**config.mk**
```make
export PLATFORM = asap7
export DESIGN_NAME = lif_scheduler
export DESIGN_NICKNAME = d
export VERILOG_FILES = /design/src/rtl/lif_scheduler.sv
export SDC_FILE = /design/constraint.sdc
export NUM_CORES = 1
export LEC_CHECK = 0
export BUFFER_PORTS_ARGS = -buffer_cell BUFx2_ASAP7_75t_R
export CAP_MARGIN = 20
export CORE_MARGIN = 1
export CORE_UTILIZATION = 40
export CORNER = TC
export CTS_CLUSTER_DIAMETER = 8
export CTS_CLUSTER_SIZE = 40
export DETAILED_ROUTE_END_ITERATION = 7
export SKIP_CTS_REPAIR_TIMING = 1
export SYNTH_ARGS = -nofsm -noshare
export SYNTH_HDL_FRONTEND = slang
export SYNTH_SLANG_ARGS = --single-unit
```
**constraint.sdc**
```tcl
# times in ps, capacitances in fF
create_clock -name clk -period 619 [get_ports clk]
set_input_delay 0 -clock clk [delete_from_list [all_inputs] [get_ports clk]]
set_output_delay 0 -clock clk [all_outputs]
set_load 0.5 [all_outputs]
```
**src/rtl/lif_scheduler.sv**
```systemverilog
// Shares one external LIF update core across N_NEURONS virtual neurons, sweeping them in index order on each tick.
// Latency is 2 cycles per neuron, plus 1 cycle per spike; a stalled spike (spike_ready low) holds the sweep indefinitely.
module lif_scheduler #(
    parameter int N_NEURONS = 4,
    parameter int IDX_W     = 2,
    parameter int STATE_W   = 8
) (
    input  logic               clk,
    input  logic               rst,
    input  logic               tick,
    input  logic               cur_wr_en,
    input  logic [IDX_W-1:0]   cur_wr_idx,
    input  logic [STATE_W-1:0] cur_wr_data,
    output logic               core_req,
    output logic [STATE_W-1:0] core_state_o,
    output logic [STATE_W-1:0] core_current_o,
    input  logic [STATE_W-1:0] core_state_i,
    input  logic               core_spike_i,
    output logic               spike_valid,
    output logic [IDX_W-1:0]   spike_id,
    input  logic               spike_ready,
    output logic               busy,
    output logic               tick_overrun,
    input  logic [IDX_W-1:0]   state_rd_idx,
    output logic [STATE_W-1:0] state_rd_data
);

    typedef enum logic [1:0] {IDLE, ISSUE, CAPTURE, EMIT} fsm_t;

    localparam logic [IDX_W-1:0] LAST_IDX = IDX_W'(N_NEURONS - 1);

    fsm_t               fsm;
    logic [IDX_W-1:0]   idx;
    logic [IDX_W-1:0]   idx_inc;
    logic               advance;
    logic               last;
    logic [STATE_W-1:0] state_mem [N_NEURONS];
    logic [STATE_W-1:0] cur_mem   [N_NEURONS];

    assign idx_inc       = idx + IDX_W'(1);
    assign last          = (idx == LAST_IDX);
    assign advance       = ((fsm == CAPTURE) && !core_spike_i) || ((fsm == EMIT) && spike_ready);
    assign state_rd_data = state_mem[state_rd_idx];

    // Operands are latched on entry to ISSUE, so a current write landing in the ISSUE cycle only affects the next tick.
    always_ff @(posedge clk or posedge rst) begin
        if (rst) begin
            fsm            <= IDLE;
            idx            <= '0;
            core_req       <= 1'b0;
            core_state_o   <= '0;
            core_current_o <= '0;
            spike_valid    <= 1'b0;
            spike_id       <= '0;
            busy           <= 1'b0;
            tick_overrun   <= 1'b0;
            for (int i = 0; i < N_NEURONS; i++) begin
                state_mem[i] <= '0;
            end
        end else begin
            core_req <= 1'b0;
            if (tick && (fsm != IDLE)) begin
                tick_overrun <= 1'b1;
            end
            case (fsm)
                IDLE: begin
                    if (tick) begin
                        fsm            <= ISSUE;
                        idx            <= '0;
                        busy           <= 1'b1;
                        core_req       <= 1'b1;
                        core_state_o   <= state_mem[0];
                        core_current_o <= cur_mem[0];
                    end
                end
                ISSUE: fsm <= CAPTURE;
                CAPTURE: begin
                    state_mem[idx] <= core_state_i;
                    if (core_spike_i) begin
                        fsm         <= EMIT;
                        spike_valid <= 1'b1;
                        spike_id    <= idx;
                    end
                end
                EMIT: begin
                    if (spike_ready) begin
                        spike_valid <= 1'b0;
                    end
                end
                default: fsm <= IDLE;
            endcase
            if (advance) begin
                if (last) begin
                    fsm  <= IDLE;
                    idx  <= '0;
                    busy <= 1'b0;
                end else begin
                    fsm            <= ISSUE;
                    idx            <= idx_inc;
                    core_req       <= 1'b1;
                    core_state_o   <= state_mem[idx_inc];
                    core_current_o <= cur_mem[idx_inc];
                end
            end
        end
    end

    always_ff @(posedge clk or posedge rst) begin
        if (rst) begin
            for (int i = 0; i < N_NEURONS; i++) begin
                cur_mem[i] <= '0;
            end
        end else if (cur_wr_en) begin
            cur_mem[cur_wr_idx] <= cur_wr_data;
        end
    end

endmodule

```
==> flow_metrics.py, run 1 <==
metrics = {
    "status": {
        "status": "finished, final reports clean",
    },
    "setup_path": {
        "required_ps": 667,
        "arrival_ps": 429,
        "worstPathMaxFanout": 23,
        "r2r_start": "idx[0]",
        "crit_path_start": "idx[0]",
        "end_kind": "flop",
        "criticalPathCategory": "reg2reg",
        "crit_path_start_kind": "flop",
        "reg2reg_depth": 6,
    },
    "drt": {
        "routed_wl_mm": 1.52,
        "ant_nets": 0,
        "m2_length_um": 629,
        "drc": 0,
        "dr_wl_m3_um": 746,
        "wl_m4_um": 85,
        "via_count": 5142,
        "via_per_inst": 6.40,
        "first_iter_violations": 87,
        "wl_per_cell_um": 1.89,
        "dr.pass1.iters": 4,
    },
    "placement": {
        "gp_congestion": 0.540,
        "dpl.cell_count": 711,
        "portBuffers": 55,
        "dp_hpwl_um": 987,
    },
    "sta": {
        "worstMarginPinSlew_ps": 189,
        "final-hold-violation-count": 0,
        "max_freq_ghz": 2.63,
        "setup_tns_ps": 0,
        "skew_ps": 4.91,
        "rsz0062_at_grt": "no",
        "min_period_over_period": 0.615,
        "drv_slew": 0,
        "setup_violations": 0,
        "fin_crit_ps": 381,
        "relSlewSlack": 0.408,
    },
    "grt": {
        "grt_usage": 0.0797,
        "grt_max_degree": 52,
        "grt_pass1_wl_mm": 2.31,
        "grt_pass1_vias": 4405,
        "grt.overflow.total": 0,
    },
    "clocking": {
        "cts_tree": "built",
        "numCtsBuffers": 9,
        "clock-sinks": 90,
        "cts-root-buf": "BUFx4",
        "htreeDepth": 3,
        "clock_path_buffers": 2,
        "path_clk_slew_ps": 27,
        "clk_latency_ps": 66,
    },
    "synth": {
        "synth_seq_cells": 90,
        "synth_area_um2": 71.0,
        "yosysWarningCount": 1,
        "yosys-top-cells-area": "DFFASRHQNx1 48%, NAND2x1 14%, OA21x2 12%",
        "avgSynthCellArea_um2": 0.142,
        "ys_types": 29,
        "yosysSeqAreaShare": 0.481,
        "synth_top_area_share": 0.481,
        "synth_top_area_cell": "DFFASRHQNx1",
        "syn_inst": 501,
    },
    "cells_and_area": {
        "drive_gt1_frac": 0.384,
        "final_cells": 804,
        "syn_to_final_growth_pct": 20.7,
        "fin_nets": 729,
        "n_fill_cell": 972,
        "antennaDiodeCount": 0,
    },
    "pwr": {
        "peakVddDrop_mv": 1.89,
        "power_uw": 818,
        "powerDensity_nw_per_um2": 9550,
        "p_leak_nw": 55.4,
    },
    "run": {
        "max-cap-violations": 0,
    },
    "floorplanning": {
        "ios": 56,
        "dieWidth_um": 15.3,
        "die-area_um2": 235,
        "die_h_um": 15.3,
        "initial_utilization": 0.404,
        "num_rows": 49,
        "core_um2": 176,
    },
    "hold_path": {
        "min_path_type": "in2async",
    },
}
metal layers:
metal	vias up	GRT usage	part of all wire
M1	1941	-	-
M2	2944	0.188	0.41
M3	208	0.155	0.49
M4	49	0.0200	0.056
M5	0	0.0285	0.036
M6	0	0	0
M7	-	0	0
cell usage after synthesis (all sizes together):
master and count:
NOR3 1, TIEHI 1, NAND2 120, DFFASRHQN 90
AOI22 2, INV 57, OA211 9, OR4 2
BUF 35, OA21 83, AOI21 2, NOR2 10
AND2 18, AND3 2, AO32 15, AO221 2
OR2 1, OR3 5, AO21 46
critical path: stages (launching register included):
cell	delay (ps)
DFFASRHQNx1	58
BUFx3	53
INVx4	45
AO221x1	93
BUFx3	59
NAND2x1	22
OA21x2	24
flip-flops by register name (all words and copies together) (netlist names):
signal,count
cur_mem,32
idx,2
spike_id,2
spike_valid,1
state_mem,32
busy,1
core_current_o,8
tick_overrun,1
core_req,1
fsm,2
core_state_o,8
kinds of logic after synthesis:
kind of cell    Yosys count  synth area share
simple gates            159             0.201
other cells               1          0.000616
compound gates          159             0.227
flops                    90             0.481
buf+inv                  92            0.0908
where the power goes:
part	internal, mW	switching (mW)	total (mW)	leakage [nW]
Clock	0.0475	0.0559	0.103	2.10
Combinational	0.211	0.175	0.386	36.5
Sequential	0.263	0.0651	0.328	16.9
through the flow:
| stage | cell area [um^2] | setup WS, ps | util | hold slack, ps |
|---|---|---|---|---|
| 3_5_place_dp | 78.2 | 246 | 0.445 | 30.1 |
| 5_1_grt | 85.6 | 223 | 0.487 | 4.31 |
| 6_report | 85.6 | 238 | 0.487 | 4.75 |
| 4_1_cts | 79.9 | 239 | 0.455 | -45.4 |
| 3_3_place_gp | 78.2 | 248 | 0.445 | 29.7 |
| 2_1_floorplan | 74.9 | 382 | - | 4.80 |
area by class of cell:
| class | instances | area (um^2) | area share |
|---|---|---|---|
| sequential | 90 | 34.1 | 0.398 |
| timing repair buffer | 137 | 10.0 | 0.117 |
| clock buffer | 13 | 1.57 | 0.0184 |
| multi-input combinational | 318 | 30.4 | 0.355 |
| tie | 90 | 3.94 | 0.0460 |
| clock inverter | 1 | 0.0875 | 0.00102 |
| tap | 98 | 2.86 | 0.0334 |
| inverter | 57 | 2.67 | 0.0312 |
worst paths after layout:
check	end	slack, ps
min	core_current_o[0]	5
max	core_state_o[2]	238
max in group asynchronous	state_mem[27]	553
min reg2reg	busy	58
min in group clk	busy	5
max reg2reg	core_state_o[2]	238
cell usage in the layout, fill, tap and decap left out:
| cell type | instances |
|---|---|
| BUFx8 | 1 |
| INVx5 | 1 |
| INVx4 | 2 |
| AO32x1 | 15 |
| OR3x1 | 5 |
| AOI21x1 | 2 |
| BUFx4 | 9 |
| NOR3x1 | 1 |
| NAND2x1 | 117 |
| AO221x1 | 2 |
| OA21x2 | 83 |
| INVx3 | 2 |
| DFFASRHQNx1 | 90 |
| TIEHIx1 | 90 |
| INVx2 | 1 |
| AO21x1 | 46 |
| AOI22x1 | 2 |
| AND2x4 | 1 |
| NOR2x1 | 10 |
| NAND2x2 | 3 |
| OR4x1 | 2 |
| AND3x2 | 1 |
| OA211x2 | 9 |
| BUFx10 | 2 |
| INVx1 | 52 |
| BUFx3 | 3 |
| AND3x1 | 1 |
| AND2x2 | 17 |
| OR2x2 | 1 |
| BUFx2 | 135 |
Note: power is estimated with default switching activity, not from simulation.
==> run 2, diff against run 1 <==
- clock period: 619 -> 330 ps (I/O delays scaled with it)
==> run 2 against run 1 <==
  * Combinational power is 94% higher
  * Hold slack lost 0.65 ps
  * First-iteration DRC count rose by 89%
  * Clock skew down 0.96 ps
  * Wire length increased by 0.73%
  * Global-route usage increased by 0.074 points
  * Critical path depth unchanged
  * Core utilization grew 0.50 points
  * Cell area up 1.0%
  * Maximum frequency is 31% higher
==> flow_metrics.py, run 2 (synthesis results as in run 1) <==
metrics = {
    "status": {
        "status": "finished, final reports clean",
    },
    "cells_and_area": {
        "final_common_cell": "BUFx2",
        "fin_nets": 737,
        "final_cell_mix": "136 x BUFx2, 117 x NAND2x1, 90 x DFFASRHQNx1, 90 x TIEHIx1, 83 x OA21x2",
        "top_regs": "cur_mem: 32 flops, state_mem: 32 flops",
        "antennaDiodeCount": 0,
        "drive_gt1_frac": 0.392,
        "utilization": 0.492,
        "syn_to_final_growth_pct": 21.9,
    },
    "drt": {
        "via_per_inst": 6.30,
        "wl_per_cell_um": 1.88,
        "drc": 0,
        "m2_length_um": 603,
        "via_count": 5125,
        "dr.pass1.iters": 4,
        "routed_wl_mm": 1.53,
        "ant_nets": 0,
        "dr_wl_m3_um": 753,
        "wl_m4_um": 126,
        "first_iter_violations": 164,
    },
    "sta": {
        "skew_ps": 3.95,
        "fin_crit_ps": 290,
        "drv_slew": 0,
        "max_freq_ghz": 3.45,
        "worstMarginPinSlew_ps": 179,
        "setup_tns_ps": 0,
        "relSlewSlack": 0.440,
        "min_period_over_period": 0.879,
        "hold_ws_ps": 4.10,
        "final-hold-violation-count": 0,
        "setup_violations": 0,
        "fin_ws_ps": 39.8,
        "rsz0062_at_grt": "no",
    },
    "setup_path": {
        "crit_end": "state_mem[25]",
        "criticalPathCategory": "reg2reg",
        "rrSetupSlack_ps": 40,
        "arrival_ps": 340,
        "required_ps": 379,
        "crit_path_start": "idx[0]",
        "r2r_end": "state_mem[25]",
        "crit_path_start_kind": "flop",
        "reg2reg_depth": 6,
        "end_kind": "flop",
        "worstPathMaxFanout": 19,
        "r2r_start": "idx[0]",
    },
    "run": {
        "max-cap-violations": 0,
    },
    "pwr": {
        "clkPwrFrac": 0.130,
        "power_mw": 1.55,
        "p_switching_uw": 558,
        "peakVddDrop_mv": 3.69,
        "p_leak_nw": 56.8,
        "swShare": 0.359,
        "powerDensity_nw_per_um2": 18000,
        "p_int_uw": 996,
        "seq_power_share": 0.389,
        "comb_power_share": 0.481,
    },
    "floorplanning": {
        "die_h_um": 15.3,
        "die-area_um2": 235,
        "core_um2": 176,
        "num_rows": 49,
        "initial_utilization": 0.404,
        "ios": 56,
        "dieWidth_um": 15.3,
    },
    "clocking": {
        "htreeDepth": 3,
        "clk_latency_ps": 65,
        "cts-root-buf": "BUFx4",
        "clock-sinks": 90,
        "clock_path_buffers": 2,
        "numCtsBuffers": 9,
        "cts_tree": "built",
        "path_clk_slew_ps": 25,
    },
    "placement": {
        "gp_congestion": 0.543,
        "portBuffers": 55,
        "place_ws_ps": 56.9,
        "dp_hpwl_um": 977,
    },
    "grt": {
        "grt_pass1_wl_mm": 2.33,
        "grt_usage": 0.0804,
        "grt.overflow.total": 0,
        "grt_pass1_vias": 4543,
        "grt_max_degree": 51,
    },
    "hold_path": {
        "min_path_type": "in2reg",
    },
}
-- run 2: cell types whose count changed in the layout (fill, tap and decap cells not counted) --
cell	change
BUFx3	+6
BUFx8	+2
BUFx10	-1
BUFx2	+1
BUFx6f	+1
INVx3	+1
INVx4	-1
-- run 2: worst min-delay path by stage --
| stage | start | endpoint | slack (ps) | cells after the start |
|---|---|---|---|---|
| detailed placement | tick | fsm[0] | 31 | 3 |
| CTS | tick | fsm[0] | -44 | 3 |
| finish | spike_ready | busy | 4 | 5 |
| global placement | tick | fsm[0] | 30 | 3 |
| global route | spike_ready | busy | 1 | 5 |
| floorplan | tick | fsm[0] | 5 | 2 |
-- run 2: routing by layer --
| metal | vias to the layer above | part of all wire | GRT usage |
|---|---|---|---|
| M7 | - | 0 | 0 |
| M6 | 0 | 0 | 0 |
| M5 | 0 | 0.029 | 0.0267 |
| M4 | 50 | 0.082 | 0.0185 |
| M3 | 273 | 0.49 | 0.158 |
| M2 | 2844 | 0.39 | 0.192 |
| M1 | 1958 | - | - |
-- run 2: per-stage QoR --
stage | instance area [um^2] | instances
after floorplan | 74.9 | 590
after global placement | 78.9 | 718
after detailed placement | 78.9 | 718
after CTS | 80.7 | 733
after global routing | 86.5 | 813
final | 86.5 | 813
-- run 2: final cells by class --
class,count,area [um^2]
clock buffer,14,1.72
clock inverter,1,0.0729
fill,959,89.2
inverter,57,2.67
multi-input combinational,318,30.4
sequential,90,34.1
tap,98,2.86
tie,90,3.94
timing repair buffer,145,10.8
-- run 2: worst max-delay path: stages, from the launching register on --
cell and delay (ps):
DFFASRHQNx1 89, INVx4 42, OR4x1 45, BUFx3 35, NAND2x1 18, OA21x2 23, BUFx2 17
-- run 2: power by group through the flow --
stage	Clock, mW	Combinational (mW)	Sequential, mW
floorplan	0	0.643	0.588
global placement	0	0.694	0.613
detailed placement	0	0.701	0.613
CTS	0.205	0.704	0.604
global route	0.214	0.788	0.613
finish	0.202	0.748	0.604
